===== src/rtl/multicycle_controller_if.sv =====
// Purpose: control/status bundle between the multi-cycle MIPS controller and its datapath.
// Latency: none (plain wires); the controller drives every output combinationally from its state.
// Backpressure: mem_ready from the datapath side stalls the controller in FETCH/MEMRD/MEMWR.
//
// Signals:
//   instr      IR contents (op = instr[31:26], funct = instr[5:0])
//   zero       ALU zero flag, meaningful in BRANCH
//   mem_ready  memory finished the current read/write this cycle
//   iord, irwrite, memwrite, regdst, memtoreg, regwrite, alusrca,
//   alusrcb, alucontrol, pcsrc, pcen  datapath selects and enables
//   illegal_op one-cycle pulse in DECODE for an unsupported opcode/funct
interface multicycle_controller_if;
    logic [31:0] instr;
    logic        zero;
    logic        mem_ready;

    logic        iord;
    logic        irwrite;
    logic        memwrite;
    logic        regdst;
    logic        memtoreg;
    logic        regwrite;
    logic        alusrca;
    logic [1:0]  alusrcb;
    logic [3:0]  alucontrol;
    logic [1:0]  pcsrc;
    logic        pcen;
    logic        illegal_op;

    // controller side
    modport master (
        input  instr, zero, mem_ready,
        output iord, irwrite, memwrite, regdst, memtoreg, regwrite,
               alusrca, alusrcb, alucontrol, pcsrc, pcen, illegal_op
    );

    // datapath side
    modport slave (
        output instr, zero, mem_ready,
        input  iord, irwrite, memwrite, regdst, memtoreg, regwrite,
               alusrca, alusrcb, alucontrol, pcsrc, pcen, illegal_op
    );
endinterface


===== src/rtl/multicycle_controller.sv =====
// Purpose: Moore FSM sequencing a shared-memory multi-cycle MIPS datapath (lw/sw/R/addi/beq/bne/j/jr).
// Latency: lw 5, sw/R/addi 4, beq/bne/j/jr 3 cycles incl. FETCH; +1 cycle per mem_ready=0 cycle.
// Backpressure: FETCH, MEMRD and MEMWR hold state and outputs while mem_ready=0; PC/IR never load then.
//
// Ports:
//   clk    single clock, all state updates on posedge
//   reset  synchronous active-high; returns to FETCH and forces all enables/illegal_op low
//   bus    multicycle_controller_if.master (instr/zero/mem_ready in, datapath controls out)
module multicycle_controller (
    input  logic                       clk,
    input  logic                       reset,
    multicycle_controller_if.master    bus
);

    // Opcodes
    localparam logic [5:0] OP_RTYPE = 6'b000000;
    localparam logic [5:0] OP_LW    = 6'b100011;
    localparam logic [5:0] OP_SW    = 6'b101011;
    localparam logic [5:0] OP_ADDI  = 6'b001000;
    localparam logic [5:0] OP_BEQ   = 6'b000100;
    localparam logic [5:0] OP_BNE   = 6'b000101;
    localparam logic [5:0] OP_J     = 6'b000010;

    // R-type funct codes
    localparam logic [5:0] F_ADD = 6'b100000;
    localparam logic [5:0] F_SUB = 6'b100010;
    localparam logic [5:0] F_AND = 6'b100100;
    localparam logic [5:0] F_OR  = 6'b100101;
    localparam logic [5:0] F_SLT = 6'b101010;
    localparam logic [5:0] F_JR  = 6'b001000;

    // ALU operations
    localparam logic [3:0] ALU_AND = 4'b0000;
    localparam logic [3:0] ALU_OR  = 4'b0001;
    localparam logic [3:0] ALU_ADD = 4'b0010;
    localparam logic [3:0] ALU_SUB = 4'b0110;
    localparam logic [3:0] ALU_SLT = 4'b0111;

    // FSM states
    localparam logic [3:0] S_FETCH   = 4'd0;
    localparam logic [3:0] S_DECODE  = 4'd1;
    localparam logic [3:0] S_MEMADR  = 4'd2;
    localparam logic [3:0] S_MEMRD   = 4'd3;
    localparam logic [3:0] S_MEMWB   = 4'd4;
    localparam logic [3:0] S_MEMWR   = 4'd5;
    localparam logic [3:0] S_EXECUTE = 4'd6;
    localparam logic [3:0] S_ALUWB   = 4'd7;
    localparam logic [3:0] S_ADDIEX  = 4'd8;
    localparam logic [3:0] S_ADDIWB  = 4'd9;
    localparam logic [3:0] S_BRANCH  = 4'd10;
    localparam logic [3:0] S_JUMP    = 4'd11;
    localparam logic [3:0] S_JR      = 4'd12;

    logic [3:0] state;
    logic [3:0] next_state;

    logic [5:0] op;
    logic [5:0] funct;
    assign op    = bus.instr[31:26];
    assign funct = bus.instr[5:0];

    // Register fields are consumed by the datapath, not by the controller.
    logic unused_instr_bits;
    assign unused_instr_bits = ^bus.instr[25:6];

    // R-type funct decode: legality and the ALU operation it selects.
    // jr is legal but never reaches EXECUTE, so its ALU code is irrelevant.
    logic       rtype_ok;
    logic [3:0] rtype_alu;

    always_comb begin
        rtype_ok  = 1'b1;
        rtype_alu = ALU_ADD;
        case (funct)
            F_ADD:   rtype_alu = ALU_ADD;
            F_SUB:   rtype_alu = ALU_SUB;
            F_AND:   rtype_alu = ALU_AND;
            F_OR:    rtype_alu = ALU_OR;
            F_SLT:   rtype_alu = ALU_SLT;
            F_JR:    rtype_alu = ALU_ADD;
            default: rtype_ok  = 1'b0;
        endcase
    end

    // Opcode legality, used for the illegal_op pulse in DECODE.
    logic op_ok;

    always_comb begin
        case (op)
            OP_LW, OP_SW, OP_ADDI, OP_BEQ, OP_BNE, OP_J: op_ok = 1'b1;
            OP_RTYPE:                                    op_ok = rtype_ok;
            default:                                     op_ok = 1'b0;
        endcase
    end

    // Next-state logic
    always_comb begin
        next_state = S_FETCH;
        case (state)
            S_FETCH:   next_state = bus.mem_ready ? S_DECODE : S_FETCH;
            S_DECODE: begin
                case (op)
                    OP_LW, OP_SW: next_state = S_MEMADR;
                    OP_RTYPE: begin
                        if (funct == F_JR)
                            next_state = S_JR;
                        else if (rtype_ok)
                            next_state = S_EXECUTE;
                        else
                            next_state = S_FETCH;
                    end
                    OP_ADDI:        next_state = S_ADDIEX;
                    OP_BEQ, OP_BNE: next_state = S_BRANCH;
                    OP_J:           next_state = S_JUMP;
                    default:        next_state = S_FETCH;
                endcase
            end
            // Only lw/sw can reach MEMADR, so op bit 3 separates them.
            S_MEMADR:  next_state = (op == OP_SW) ? S_MEMWR : S_MEMRD;
            S_MEMRD:   next_state = bus.mem_ready ? S_MEMWB : S_MEMRD;
            S_MEMWB:   next_state = S_FETCH;
            S_MEMWR:   next_state = bus.mem_ready ? S_FETCH : S_MEMWR;
            S_EXECUTE: next_state = S_ALUWB;
            S_ALUWB:   next_state = S_FETCH;
            S_ADDIEX:  next_state = S_ADDIWB;
            S_ADDIWB:  next_state = S_FETCH;
            S_BRANCH:  next_state = S_FETCH;
            S_JUMP:    next_state = S_FETCH;
            S_JR:      next_state = S_FETCH;
            default:   next_state = S_FETCH;
        endcase
    end

    always_ff @(posedge clk) begin
        if (reset)
            state <= S_FETCH;
        else
            state <= next_state;
    end

    // Output decode. Moore except for the mem_ready qualification of the
    // FETCH loads and the zero-dependent branch enable.
    logic       o_iord;
    logic       o_irwrite;
    logic       o_memwrite;
    logic       o_regdst;
    logic       o_memtoreg;
    logic       o_regwrite;
    logic       o_alusrca;
    logic [1:0] o_alusrcb;
    logic [3:0] o_alucontrol;
    logic [1:0] o_pcsrc;
    logic       o_pcen;
    logic       o_illegal;

    always_comb begin
        o_iord       = 1'b0;
        o_irwrite    = 1'b0;
        o_memwrite   = 1'b0;
        o_regdst     = 1'b0;
        o_memtoreg   = 1'b0;
        o_regwrite   = 1'b0;
        o_alusrca    = 1'b0;
        o_alusrcb    = 2'b00;
        o_alucontrol = ALU_ADD;
        o_pcsrc      = 2'b00;
        o_pcen       = 1'b0;
        o_illegal    = 1'b0;

        case (state)
            S_FETCH: begin
                // PC+4 computed every FETCH cycle, but only committed with the IR load.
                o_alusrcb = 2'b01;
                o_irwrite = bus.mem_ready;
                o_pcen    = bus.mem_ready;
            end
            S_DECODE: begin
                // Branch target precomputed into ALUOut while the register file is read.
                o_alusrcb = 2'b11;
                o_illegal = ~op_ok;
            end
            S_MEMADR: begin
                o_alusrca = 1'b1;
                o_alusrcb = 2'b10;
            end
            S_MEMRD: begin
                o_iord = 1'b1;
            end
            S_MEMWB: begin
                o_memtoreg = 1'b1;
                o_regwrite = 1'b1;
            end
            S_MEMWR: begin
                o_iord     = 1'b1;
                o_memwrite = 1'b1;
            end
            S_EXECUTE: begin
                o_alusrca    = 1'b1;
                o_alucontrol = rtype_alu;
            end
            S_ALUWB: begin
                o_regdst   = 1'b1;
                o_regwrite = 1'b1;
            end
            S_ADDIEX: begin
                o_alusrca = 1'b1;
                o_alusrcb = 2'b10;
            end
            S_ADDIWB: begin
                o_regwrite = 1'b1;
            end
            S_BRANCH: begin
                o_alusrca    = 1'b1;
                o_alucontrol = ALU_SUB;
                o_pcsrc      = 2'b01;
                o_pcen       = (op == OP_BEQ) ? bus.zero : ~bus.zero;
            end
            S_JUMP: begin
                o_pcsrc = 2'b10;
                o_pcen  = 1'b1;
            end
            S_JR: begin
                o_pcsrc = 2'b11;
                o_pcen  = 1'b1;
            end
            default: begin
            end
        endcase

        // No architectural side effect may escape during a reset cycle.
        if (reset) begin
            o_irwrite  = 1'b0;
            o_memwrite = 1'b0;
            o_regwrite = 1'b0;
            o_pcen     = 1'b0;
            o_illegal  = 1'b0;
        end
    end

    assign bus.iord       = o_iord;
    assign bus.irwrite    = o_irwrite;
    assign bus.memwrite   = o_memwrite;
    assign bus.regdst     = o_regdst;
    assign bus.memtoreg   = o_memtoreg;
    assign bus.regwrite   = o_regwrite;
    assign bus.alusrca    = o_alusrca;
    assign bus.alusrcb    = o_alusrcb;
    assign bus.alucontrol = o_alucontrol;
    assign bus.pcsrc      = o_pcsrc;
    assign bus.pcen       = o_pcen;
    assign bus.illegal_op = o_illegal;

endmodule


===== src/flat_wrapper.sv =====
// flat-port wrapper written by rule: the top's interface ports become plain ports
module multicycle_controller_flat 
  (clk, reset, bus_instr, bus_zero, bus_mem_ready, bus_iord, bus_irwrite, bus_memwrite, bus_regdst, bus_memtoreg, bus_regwrite, bus_alusrca, bus_alusrcb, bus_alucontrol, bus_pcsrc, bus_pcen, bus_illegal_op);
  multicycle_controller_if bus_i ();
  input  logic clk;
  input  logic reset;
  input wire logic [$bits(bus_i.instr)-1:0] bus_instr;
  input wire logic [$bits(bus_i.zero)-1:0] bus_zero;
  input wire logic [$bits(bus_i.mem_ready)-1:0] bus_mem_ready;
  output wire logic [$bits(bus_i.iord)-1:0] bus_iord;
  output wire logic [$bits(bus_i.irwrite)-1:0] bus_irwrite;
  output wire logic [$bits(bus_i.memwrite)-1:0] bus_memwrite;
  output wire logic [$bits(bus_i.regdst)-1:0] bus_regdst;
  output wire logic [$bits(bus_i.memtoreg)-1:0] bus_memtoreg;
  output wire logic [$bits(bus_i.regwrite)-1:0] bus_regwrite;
  output wire logic [$bits(bus_i.alusrca)-1:0] bus_alusrca;
  output wire logic [$bits(bus_i.alusrcb)-1:0] bus_alusrcb;
  output wire logic [$bits(bus_i.alucontrol)-1:0] bus_alucontrol;
  output wire logic [$bits(bus_i.pcsrc)-1:0] bus_pcsrc;
  output wire logic [$bits(bus_i.pcen)-1:0] bus_pcen;
  output wire logic [$bits(bus_i.illegal_op)-1:0] bus_illegal_op;
  assign bus_i.instr = bus_instr;
  assign bus_i.zero = bus_zero;
  assign bus_i.mem_ready = bus_mem_ready;
  assign bus_iord = bus_i.iord;
  assign bus_irwrite = bus_i.irwrite;
  assign bus_memwrite = bus_i.memwrite;
  assign bus_regdst = bus_i.regdst;
  assign bus_memtoreg = bus_i.memtoreg;
  assign bus_regwrite = bus_i.regwrite;
  assign bus_alusrca = bus_i.alusrca;
  assign bus_alusrcb = bus_i.alusrcb;
  assign bus_alucontrol = bus_i.alucontrol;
  assign bus_pcsrc = bus_i.pcsrc;
  assign bus_pcen = bus_i.pcen;
  assign bus_illegal_op = bus_i.illegal_op;
  multicycle_controller u_core (.clk(clk), .reset(reset), .bus(bus_i));
endmodule

===== config.mk =====
export PLATFORM = asap7
export DESIGN_NAME = multicycle_controller_flat
export DESIGN_NICKNAME = d
export VERILOG_FILES = /design/src/rtl/multicycle_controller_if.sv /design/src/rtl/multicycle_controller.sv /design/src/flat_wrapper.sv
export SDC_FILE = /design/constraint.sdc
export NUM_CORES = 1
export LEC_CHECK = 0
export BUFFER_PORTS_ARGS = -buffer_cell BUFx4_ASAP7_75t_R
export CORE_MARGIN = 2
export CORE_UTILIZATION = 46
export CORNER = TC
export DETAILED_ROUTE_END_ITERATION = 16
export PLACE_DENSITY = 0.86
export SYNTH_ARGS = -nofsm -noshare
export SYNTH_HDL_FRONTEND = slang
export SYNTH_SLANG_ARGS = --single-unit

===== constraint.sdc =====
# times in ps, capacitances in fF
create_clock -name clk -period 250 [get_ports clk]
set_input_delay 37.5 -clock clk [delete_from_list [all_inputs] [get_ports clk]]
set_output_delay 37.5 -clock clk [all_outputs]
set_load 2 [all_outputs]

# --- Word-level counts from Yosys, hierarchy flattened ---
# Index checks and enable logic that the tools add are counted.
totals:
  ff_bits: 4
  word_cells: 67
  output_inout_bits: 17
  input_bits: 36
op_classes:
  eq_ne: 24
  bitwise_logic: 2
  n_reduce_logical: 11
  n_mux: 29
op_table:
  columns: ["operator", "n"]
  rows:
  - ["== test 6 bit (second input constant)", 7]
  - ["one-hot mux 4 bit (7 select lines)", 1]
  - ["== test 4 bit (second input constant)", 5]
  - ["one-hot mux 4 bit (5 select lines)", 1]
  - ["== test 4 x 3 -> 1 bit (second input constant)", 4]
  - ["2-to-1 mux 1 bit", 16]
  - ["== test 6 x 3 -> 1 bit (second input constant)", 2]
  - ["== test 6 x 4 -> 1 bit (second input constant)", 2]
  - ["2-to-1 mux 3 bit", 4]
  - ["one-hot mux 2 bit (3 select lines)", 2]
  - ["one-hot mux 3 bit (4 select lines)", 1]
  - ["OR reduction 6 bit", 2]
  - ["OR reduction 2 bit", 5]
  - ["== test 4 x 2 -> 1 bit (second input constant)", 2]
  - ["== test 6 x 2 -> 1 bit (second input constant)", 1]
  - ["logical NOT 6 bit", 1]
  - ["one-hot mux 3 bit (2 select lines)", 1]
  - ["== test 4 x 1 -> 1 bit (second input constant)", 1]
  - ["logical NOT 4 bit", 1]
  - ["2-to-1 mux 4 bit", 1]
  - ["OR reduction 4 bit", 1]
  - ["one-hot mux 1 bit (3 select lines)", 1]
  - ["OR reduction 3 bit", 1]
  - ["NOT 1 bit", 2]
  - ["one-hot mux 1 bit (2 select lines)", 1]

# --- Logic depth before layout (Yosys ltp) ---
# Gate-level depths: netlist of run 1.
logic_depth:
  word_depth: 7
  depth_mapped: 5

# --- Worst setup path after synthesis of run 1 ---
# Ideal clock, no wire load.
synth_path:
  kind: "input port to output port"
  from: "input bus_instr[31]"
  to: "output bus_pcen"
  setup_slack_ps: 4.6
  n_path_buf: 0
  t_arrival_ps: 207.9
  stages: 5
  cell_sequence: "OR3x1 -> OR4x1 -> XNOR2x1 -> OR5x1 -> AOI21x1"
synth_between:
  elab_chain_cells: 4
synth_lines:
  columns: ["item", "line", "text"]
  rows:
  - ["start, declared", "flat_wrapper.sv:7", "input wire logic [$bits(bus_i.instr)-1:0] bus_instr;"]
  - ["== test 6 x 3 -> 1 bit", "multicycle_controller.sv:216", "o_pcen = (op == OP_BEQ) ? bus.zero : ~bus.zero;"]
  - ["2-to-1 mux 1 bit", "multicycle_controller.sv:216", null]
  - ["one-hot mux 1 bit (3 select lines)", "multicycle_controller.sv:170", "case (state)"]
  - ["2-to-1 mux 1 bit", "multicycle_controller.sv:231", "if (reset) begin"]
  - ["end, declared", "flat_wrapper.sv:20", "output wire logic [$bits(bus_i.pcen)-1:0] bus_pcen;"]
# Every way passes these cells.

# --- Worst setup path after layout of run 1 ---
layout_path:
  from: "register u_core.state[2]"
  to: "output bus_illegal_op"
layout_between:
  elab_chain_cells: 3
layout_lines:
  columns: ["item", "line", "text"]
  rows:
  - ["start, declared", "multicycle_controller.sv:54", "logic [3:0] state;"]
  - ["start signal, assigned", "multicycle_controller.sv:138", "state <= next_state;"]
  - ["== test 4 x 1 -> 1 bit", "multicycle_controller.sv:170", null]
  - ["2-to-1 mux 1 bit", "multicycle_controller.sv:170", null]
  - ["2-to-1 mux 1 bit", "multicycle_controller.sv:231", null]
  - ["end, declared", "flat_wrapper.sv:21", "output wire logic [$bits(bus_i.illegal_op)-1:0] bus_illegal_op;"]
# Every way passes these cells.

==> flow_summary.ini, run 1 <==
[clock_network]
tritoncts = built
htree_levels = 1
path_clk_slew_ps = 10
cts_root_buf = BUFx2
numCtsBuffers = 3
clock_latency_ps = 34
cts_buffer_depth = 2
clock-sinks = 4

[grt]
grt_usage = 0.0532
overflow = 0
grt_pass1_wl_um = 577
grt_pass1_vias = 1332
grt_max_degree = 14

[yosys]
syn_area_sq_um = 11.8
synth_cells = 123
syn_area_per_cell_sq_um = 0.0961
synth_top_area_frac = 0.126
ys.flop_type = DFFHQNx1
yosysMostFrequentCell = INVx1
async_reset_ff_frac = 0
ys_warn_count = 1
synthDistinctLibCells = 25
ys_seq_area_frac = 0.0986
synth_top_area_cell = AND3x1
yosys-top-cells-count = 22 x INVx1, 17 x AND3x1, 9 x AND2x2
synth.area.top_cells = AND3x1 13%, DFFHQNx1 9.9%, INVx1 8.1%
synth.ff_latch_count = 4
synth_fp_nets = 159

[critical_path]
slowest_delay_ps = 68
critical_path_depth = 6
cp_num_buf_inv = 2
worstPathRequired_ps = 213
crit_path_end = bus_illegal_op
crit_chain = BUFx3, AND4x2, AND3x1, NAND2x1, NOR2x1, BUFx4f
cp-end-kind = primary output
r2r_end = u_core.state[2]
slowest_stage = DFFHQNx1
r2r-start = u_core.state[2]
crit_fanout = 5
arrival_ps = 238
startpoint = u_core.state[2]
rr_worst_depth = 6
crit_path_start_kind = register
critPathTopFamily = simple AND/OR/NAND/NOR gates
r2r_slack_ps = 9
critPathKind = register to primary output

[placement]
gp_congestion = 0.510
place_area_sq_um = 17.8
hpwl_um = 294
port-buffer-count = 31

[routing]
postRouteAntennaNets = 0
wl_per_cell_um = 1.65
drtPass1Iterations = 3
wl_m3_um = 195
viasPerCell = 6.28
vias = 1356
drt-initial-drc-count = 15
wl_m4_um = 35
wl_m2_um = 116
routed_wl_um = 356
routed.top_layer = M5
drc_errors = 0

[timing]
fin_worst_skew_ps = 1.17
finalCriticalPeriod_ps = 276
slew_violations = 0
setup_viol = 12
max_slew.worst_pin.slew_ps = 67.4
relSlewSlack = 0.789
whs_ps = 65.9
clock.fmax_mhz = 3630
period_share = 1.10
setup_ws_ps = -25.6
hold_viol = 0
rsz0062_at_grt = true

[power]
internal-power_mw = 0.0573
p_leak_nw = 22.5
switching_share = 0.331
vdd_drop_max_uv = 1850
p_sw_mw = 0.0284
power_density_nw_per_um2 = 4480
p_total_mw = 0.0857
pwr-share-seq = 0.239
clkPwrFrac = 0.226
pwr-share-comb = 0.535

[status]
status = complete, but fails checks
violations = setup timing

[finish]
antenna_cells = 0
drive_gt1_frac = 0.528
finalInstanceArea_sq_um = 19.1
layout.nets = 218
layout_top_registers = u_core.state: 4 flops
area_delta_synth_final_pct = 61.8
largest_register_ffs = 4
top_register = u_core.state

[die]
start_util = 0.490
die_y_um = 9.07
die_x_um = 9.07
num_rows = 18
io_pins = 53
coreArea_sq_um = 24.1
die_area_sq_um = 82.3

[worst_hold_path]
hp-class = input pin to register

[job]
max_cap_violations = 0
worst min-delay path by stage:
stage / startpoint / to / slack (ps) / cells after the start
after floorplan: bus_instr[29] / u_core.state[2] / 63 / 2
after global placement: reset / u_core.state[1] / 103 / 4
after detailed placement: reset / u_core.state[1] / 104 / 4
after CTS: bus_instr[29] / u_core.state[2] / 65 / 4
after global routing: bus_instr[29] / u_core.state[2] / 66 / 4
final: bus_instr[29] / u_core.state[2] / 66 / 4
cell families after synthesis:
logic type | count (synthesis) | synth area share
xor gates and xnor gates | 3 | 0.0419
buffers and inverters | 27 | 0.112
AOI/OAI and AO/OA | 27 | 0.266
other | 1 | 0.00370
and+or+nand+nor | 61 | 0.477
DFF | 4 | 0.0986
per-layer routing:
layer,vias to the layer above,global-route usage
M7,-,0
M6,0,0
M5,0,0.0134
M4,13,0.0173
M3,92,0.130
M2,703,0.0924
M1,548,-
stage by stage:
step / TNS (ps) / worst slack, ps / utilization / instances
global route: -286 / -34.7 / 0.792 / 216
CTS: -180 / -26.6 / 0.792 / 216
finish: -191 / -25.6 / 0.792 / 216
floorplan: 0 / 4.63 / - / 123
global placement: -51.3 / -39.3 / 0.737 / 208
detailed placement: -56.1 / -41.1 / 0.737 / 208
tightest hold or removal path: cells and delay by family:
family                 cells  cell delay [ps]
buffers and inverters      2               33
AO/OA/AOI/OAI              1               24
AND/OR/NAND/NOR            1               17
power groups by stage:
stage	registers, mW	logic [mW]	clock network [mW]
after floorplan	0.0211	0.0220	0
after global placement	0.0209	0.0423	0
after detailed placement	0.0209	0.0429	0
after CTS	0.0205	0.0455	0.0191
after global routing	0.0205	0.0475	0.0208
final	0.0205	0.0459	0.0194
repair_timing:
item,in CTS,in global routing
pin swaps,13,4
hold buffers,0,0
setup buffers,6,1
resized for setup,24,2
setup endpoints to repair,14,15
gates cloned,0,0
cell type report:
type	count	area, sq um
tie cells	1	0.0437
well taps	36	1.05
clock buffers	3	0.219
repair buffers	59	6.07
fillers	116	5.02
inverters	22	0.977
flip-flops and latches	4	1.17
multi-input cells	91	9.61
cells in the final DEF, fill, tap and decap left out, drive strengths merged:
master  netlist  final
XNOR2         2      2
TIELO         1      1
BUF           5     62
AND5          1      1
AOI21         4      4
INV          22     22
NOR2          5      5
AO32          4      4
NAND2         5      5
NAND3         1      1
OAI22         1      1
OR2           4      4
OA31          2      2
AND2          9      9
OR5           3      3
AO21          4      4
AND3         17     17
OR3           8      8
AND4          2      2
OA21          8      8
OA211         4      4
DFFHQN        4      4
XOR2          1      1
OR4           6      6
Power figures use the tool's default switching activity.
==> run 2, diff against run 1 <==
clock period = 290 ps   (was 250 ps; I/O delays follow)
==> run 2 against run 1 <==
  * Utilization down 7.5 points
  * Highest routed layer unchanged
  * Sequential share of layout area up 0.64 points
  * Critical endpoint is now bus_pcen
  * Routed wire length down 8.4%
  * The run now ends clean
  * Critical path depth up 1
==> flow_summary.ini, run 2 (same netlist as run 1, synthesis figures left out) <==
[status]
status = finished clean

[timing]
finalCriticalPeriod_ps = 281
max_slew.worst_pin.slew_ps = 63.9
slew_violations = 0
period_share = 0.969
setup_ws_ps = 8.96
hold_viol = 0
clock.fmax_mhz = 3560
relSlewSlack = 0.800
setup_viol = 0
rsz0062_at_grt = false
fin_worst_skew_ps = 1.66

[die]
num_rows = 18
coreArea_sq_um = 24.1
die_x_um = 9.07
start_util = 0.490
die_area_sq_um = 82.3
io_pins = 53
die_y_um = 9.07

[worst_hold_path]
hp-class = input pin to register

[placement]
dp_cells = 197
port-buffer-count = 31
pre_cts_ws_ps = -9.22
hpwl_um = 276
place_area_sq_um = 16.7
gp_congestion = 0.499

[critical_path]
r2r_slack_ps = 49
worstPathRequired_ps = 247
critPathKind = input pin to primary output
arrival_ps = 238
crit_fanout = 2
cp-end-kind = primary output
crit_path_start_kind = input pin

[grt]
grt_pass1_vias = 1146
grt_max_degree = 15
grt_pass1_wl_um = 520
overflow = 0
grt_usage = 0.0482

[routing]
drt-initial-drc-count = 11
viasPerCell = 6.08
vias = 1235
postRouteAntennaNets = 0
drtPass1Iterations = 3
wl_m2_um = 109
wl_m3_um = 164
wl_m4_um = 39
drc_errors = 0
wl_per_cell_um = 1.61
routed_wl_um = 326

[clock_network]
cts_root_buf = BUFx2
numCtsBuffers = 3
clock-sinks = 4
htree_levels = 1
path_clk_slew_ps = 9
cts_buffer_depth = 2
tritoncts = built
clock_latency_ps = 34

[job]
max_cap_violations = 0

[finish]
drive_gt1_frac = 0.467
antenna_cells = 0
finalInstanceArea_sq_um = 17.3
final_util = 0.717
top_register = u_core.state
largest_register_ffs = 4
instances_no_fill = 203
layout.nets = 205
area_delta_synth_final_pct = 46.5
layout_top_registers = u_core.state: 4 flops
final_cell_mix = 27 x BUFx4, 22 x INVx1, 17 x AND3x1
layout_commonest_cell = BUFx4

[power]
p_total_mw = 0.0691
vdd_drop_max_uv = 1660
power_density_nw_per_um2 = 3990
p_leak_nw = 19.0
-- run 2: cell types whose count changed in the layout (fill, tap and decap cells not counted), moves of 3 or more --
| cell | change |
|---|---|
| BUFx3 | -11 |
| BUFx4 | +13 |
| BUFx4f | -12 |
| BUFx6f | -3 |
-- run 2: worst paths after layout --
check | from | endpoint | cells after the start
setup / recovery | bus_instr[29] | bus_pcen | 7
hold / removal | bus_instr[29] | u_core.state[2] | 4
setup reg to reg | u_core.state[1] | u_core.state[2] | 6
hold reg to reg | u_core.state[3] | u_core.state[0] | 3
-- run 2: timing repair --
item / 4_1_cts / 5_1_grt
setup buffers: 2 / 1
pin swaps: 2 / 5
hold buffers: 0 / 0
resized for setup: 0 / 6
setup endpoints to repair: 3 / 2
-- run 2: area by class of cell --
cell class,count,area (sq um)
Tap cell,36,1.05
Multi-Input combinational cell,91,9.29
Sequential cell,4,1.17
Inverter,22,0.962
Fill cell,148,6.82
Clock buffer,3,0.219
Timing Repair Buffer,46,4.59
Tie cell,1,0.0437
-- run 2: metrics by stage --
step / hold WS (ps) / setup TNS, ps
detailed placement: 108 / -9.22
global route: 71.6 / 0
CTS: 73.6 / 0
global placement: 107 / -8.68
finish: 71.7 / 0
floorplan: 69.2 / 0
-- run 2: where the power goes --
part	internal (mW)	total, mW	switching [mW]	leakage (nW)
registers	0.0173	0.0178	0.000562	0.885
clock network	0.0104	0.0166	0.00625	0.205
logic	0.0185	0.0347	0.0161	17.9
total	0.0462	0.0691	0.0229	19.0
-- run 2: worst max-delay path, stage by stage --
cell	delay, ps
BUFx4f	14
OR3x1	32
OR4x1	43
XNOR2x1	23
OR5x1	45
AOI21x1	16
BUFx4f	20
-- run 2: metal layers --
metal,up-vias,global-route usage,share of wire
M1,523,-,-
M2,619,0.0889,0.33
M3,77,0.103,0.50
M4,16,0.0224,0.12
M5,0,0.0186,0.037
M6,0,0,0
M7,-,0,0
==> run 3, diff against run 2 <==
==> constraint.sdc (replaced) <==
# times in ps, capacitances in fF
create_clock -name clk -period 290 [get_ports clk]
set_input_delay 29 -clock clk [delete_from_list [all_inputs] [get_ports clk]]
set_output_delay 29 -clock clk [all_outputs]
set_load 2 [all_outputs]
==> run 3 against run 2 <==
  * First-iteration DRC count increased by 100%
  * Cell area is 2.4% lower
  * Final cell count decreased by 2.0%
  * Clock-buffer cell count unchanged
  * Sequential power barely moved
  * Fmax down 0.77%
  * Combinational power fell by 6.3%
  * Clock skew decreased by 0.46 ps
  * Routed wire length decreased by 1.5%
  * Critical path type is now register to primary output
  * Critical endpoint unchanged
  * Highest routed layer unchanged
==> flow_summary.ini, run 3 (same netlist as run 1, synthesis figures left out) <==
[routing]
drt-initial-drc-count = 22
drtPass1Iterations = 2
viasPerCell = 6.22
drc_errors = 0
postRouteAntennaNets = 0
wl_per_cell_um = 1.61
routed_wl_um = 321
vias = 1237

[clock_network]
cts_root_buf = BUFx2
cts_buffer_depth = 2
clock-sinks = 4
numCtsBuffers = 3
tritoncts = built
clock_latency_ps = 34
htree_levels = 1
path_clk_slew_ps = 9

[finish]
drive_gt1_frac = 0.466
top_register = u_core.state
ff_latch_area_sq_um = 1.18
multi_input_area_sq_um = 9.30
largest_register_ffs = 4
layout_commonest_cell = BUFx4
layout_top_registers = u_core.state: 4 flops
finalInstanceArea_sq_um = 16.9
final_cell_mix = 31 x BUFx4, 22 x INVx1, 17 x AND3x1
final_util = 0.700
fillers = 156
antenna_cells = 0
area_delta_synth_final_pct = 42.9
layout.nets = 201

[worst_hold_path]
hp-start = bus_instr[29]
hp-class = input pin to register

[critical_path]
arrival_ps = 254
startpoint = u_core.state[0]
critPathKind = register to primary output
crit_fanout = 13
crit_chain = BUFx4f, AND2x2, AND4x1, INVx1, OA21x2, AOI21x1, BUFx4
critPathTopFamily = simple AND/OR/NAND/NOR gates
slowest_stage = DFFHQNx1
slowest_delay_ps = 55
crit_path_start_kind = register
cp_num_buf_inv = 3
cp-end-kind = primary output
r2r-start = u_core.state[0]
worstPathRequired_ps = 261

[timing]
relSlewSlack = 0.790
slew_violations = 0
rsz0062_at_grt = true
finalCriticalPeriod_ps = 283
setup_ws_ps = 6.77
setup_viol = 0
hold_viol = 0
clock.fmax_mhz = 3530
fin_worst_skew_ps = 1.20
period_share = 0.977
max_slew.worst_pin.slew_ps = 67.1

[die]
start_util = 0.490
coreArea_sq_um = 24.1
io_pins = 53
die_x_um = 9.07
die_area_sq_um = 82.3
num_rows = 18
die_y_um = 9.07

[power]
p_leak_nw = 18.5
vdd_drop_max_uv = 1810
power_density_nw_per_um2 = 3970
p_total_mw = 0.0671

[placement]
gp_congestion = 0.507
port-buffer-count = 31
place_area_sq_um = 16.3
hpwl_um = 276
pre_cts_ws_ps = 17.0

[grt]
grt_usage = 0.0492
grt_pass1_vias = 1202
overflow = 0
grt_pass1_wl_um = 527
grt_max_degree = 14

[job]
max_cap_violations = 0

[status]
status = finished clean
[run 3: cell type report]
cell class | instances | share of cell area
clock buffer | 3 | 0.0129
inverter | 22 | 0.0569
multi-input combinational | 91 | 0.550
sequential | 4 | 0.0699
tap | 36 | 0.0621
tie | 1 | 0.00259
timing repair buffer | 42 | 0.245
[run 3: per-stage QoR]
stage / std cells / hold WS (ps) / TNS [ps]
after global routing: 199 / 47.9 / -2.75
after floorplan: 123 / 54.7 / 0
after CTS: 198 / 48.3 / 0
final: 199 / 48.6 / 0
after global placement: 192 / 86.1 / 0
after detailed placement: 192 / 85.5 / 0
[run 3: worst min-delay path: stages]
cell,delay [ps]
BUFx4,25
AND3x1,17
OA31x2,23
[run 3: repair_timing]
action	in CTS	in global routing
resized for setup	0	3
hold buffers	0	0
setup buffers	3	1
pin swaps	0	0
setup endpoints to repair	1	2
gates cloned	0	0
[run 3: worst paths after layout]
kind              slack [ps]         endpoint  cells after the start
setup / recovery           7         bus_pcen                      7
hold / removal            49  u_core.state[2]                      3
setup reg to reg          61  u_core.state[1]                      6
hold reg to reg          103  u_core.state[3]                      2
[run 3: where the power goes]
part           leakage [nW]  switching, mW  internal [mW]
logic                  17.3         0.0156         0.0169
registers             0.938       0.000562         0.0173
clock network         0.205        0.00631         0.0104
[run 3: metal layers]
metal	GRT usage	part of all wire	vias up	wire, um
M7	0	0	-	0
M3	0.108	0.51	83	163
M5	0.0222	0.044	0	14
M1	-	-	515	-
M2	0.0867	0.32	624	104
M4	0.0209	0.12	15	39
M6	0	0	0	0
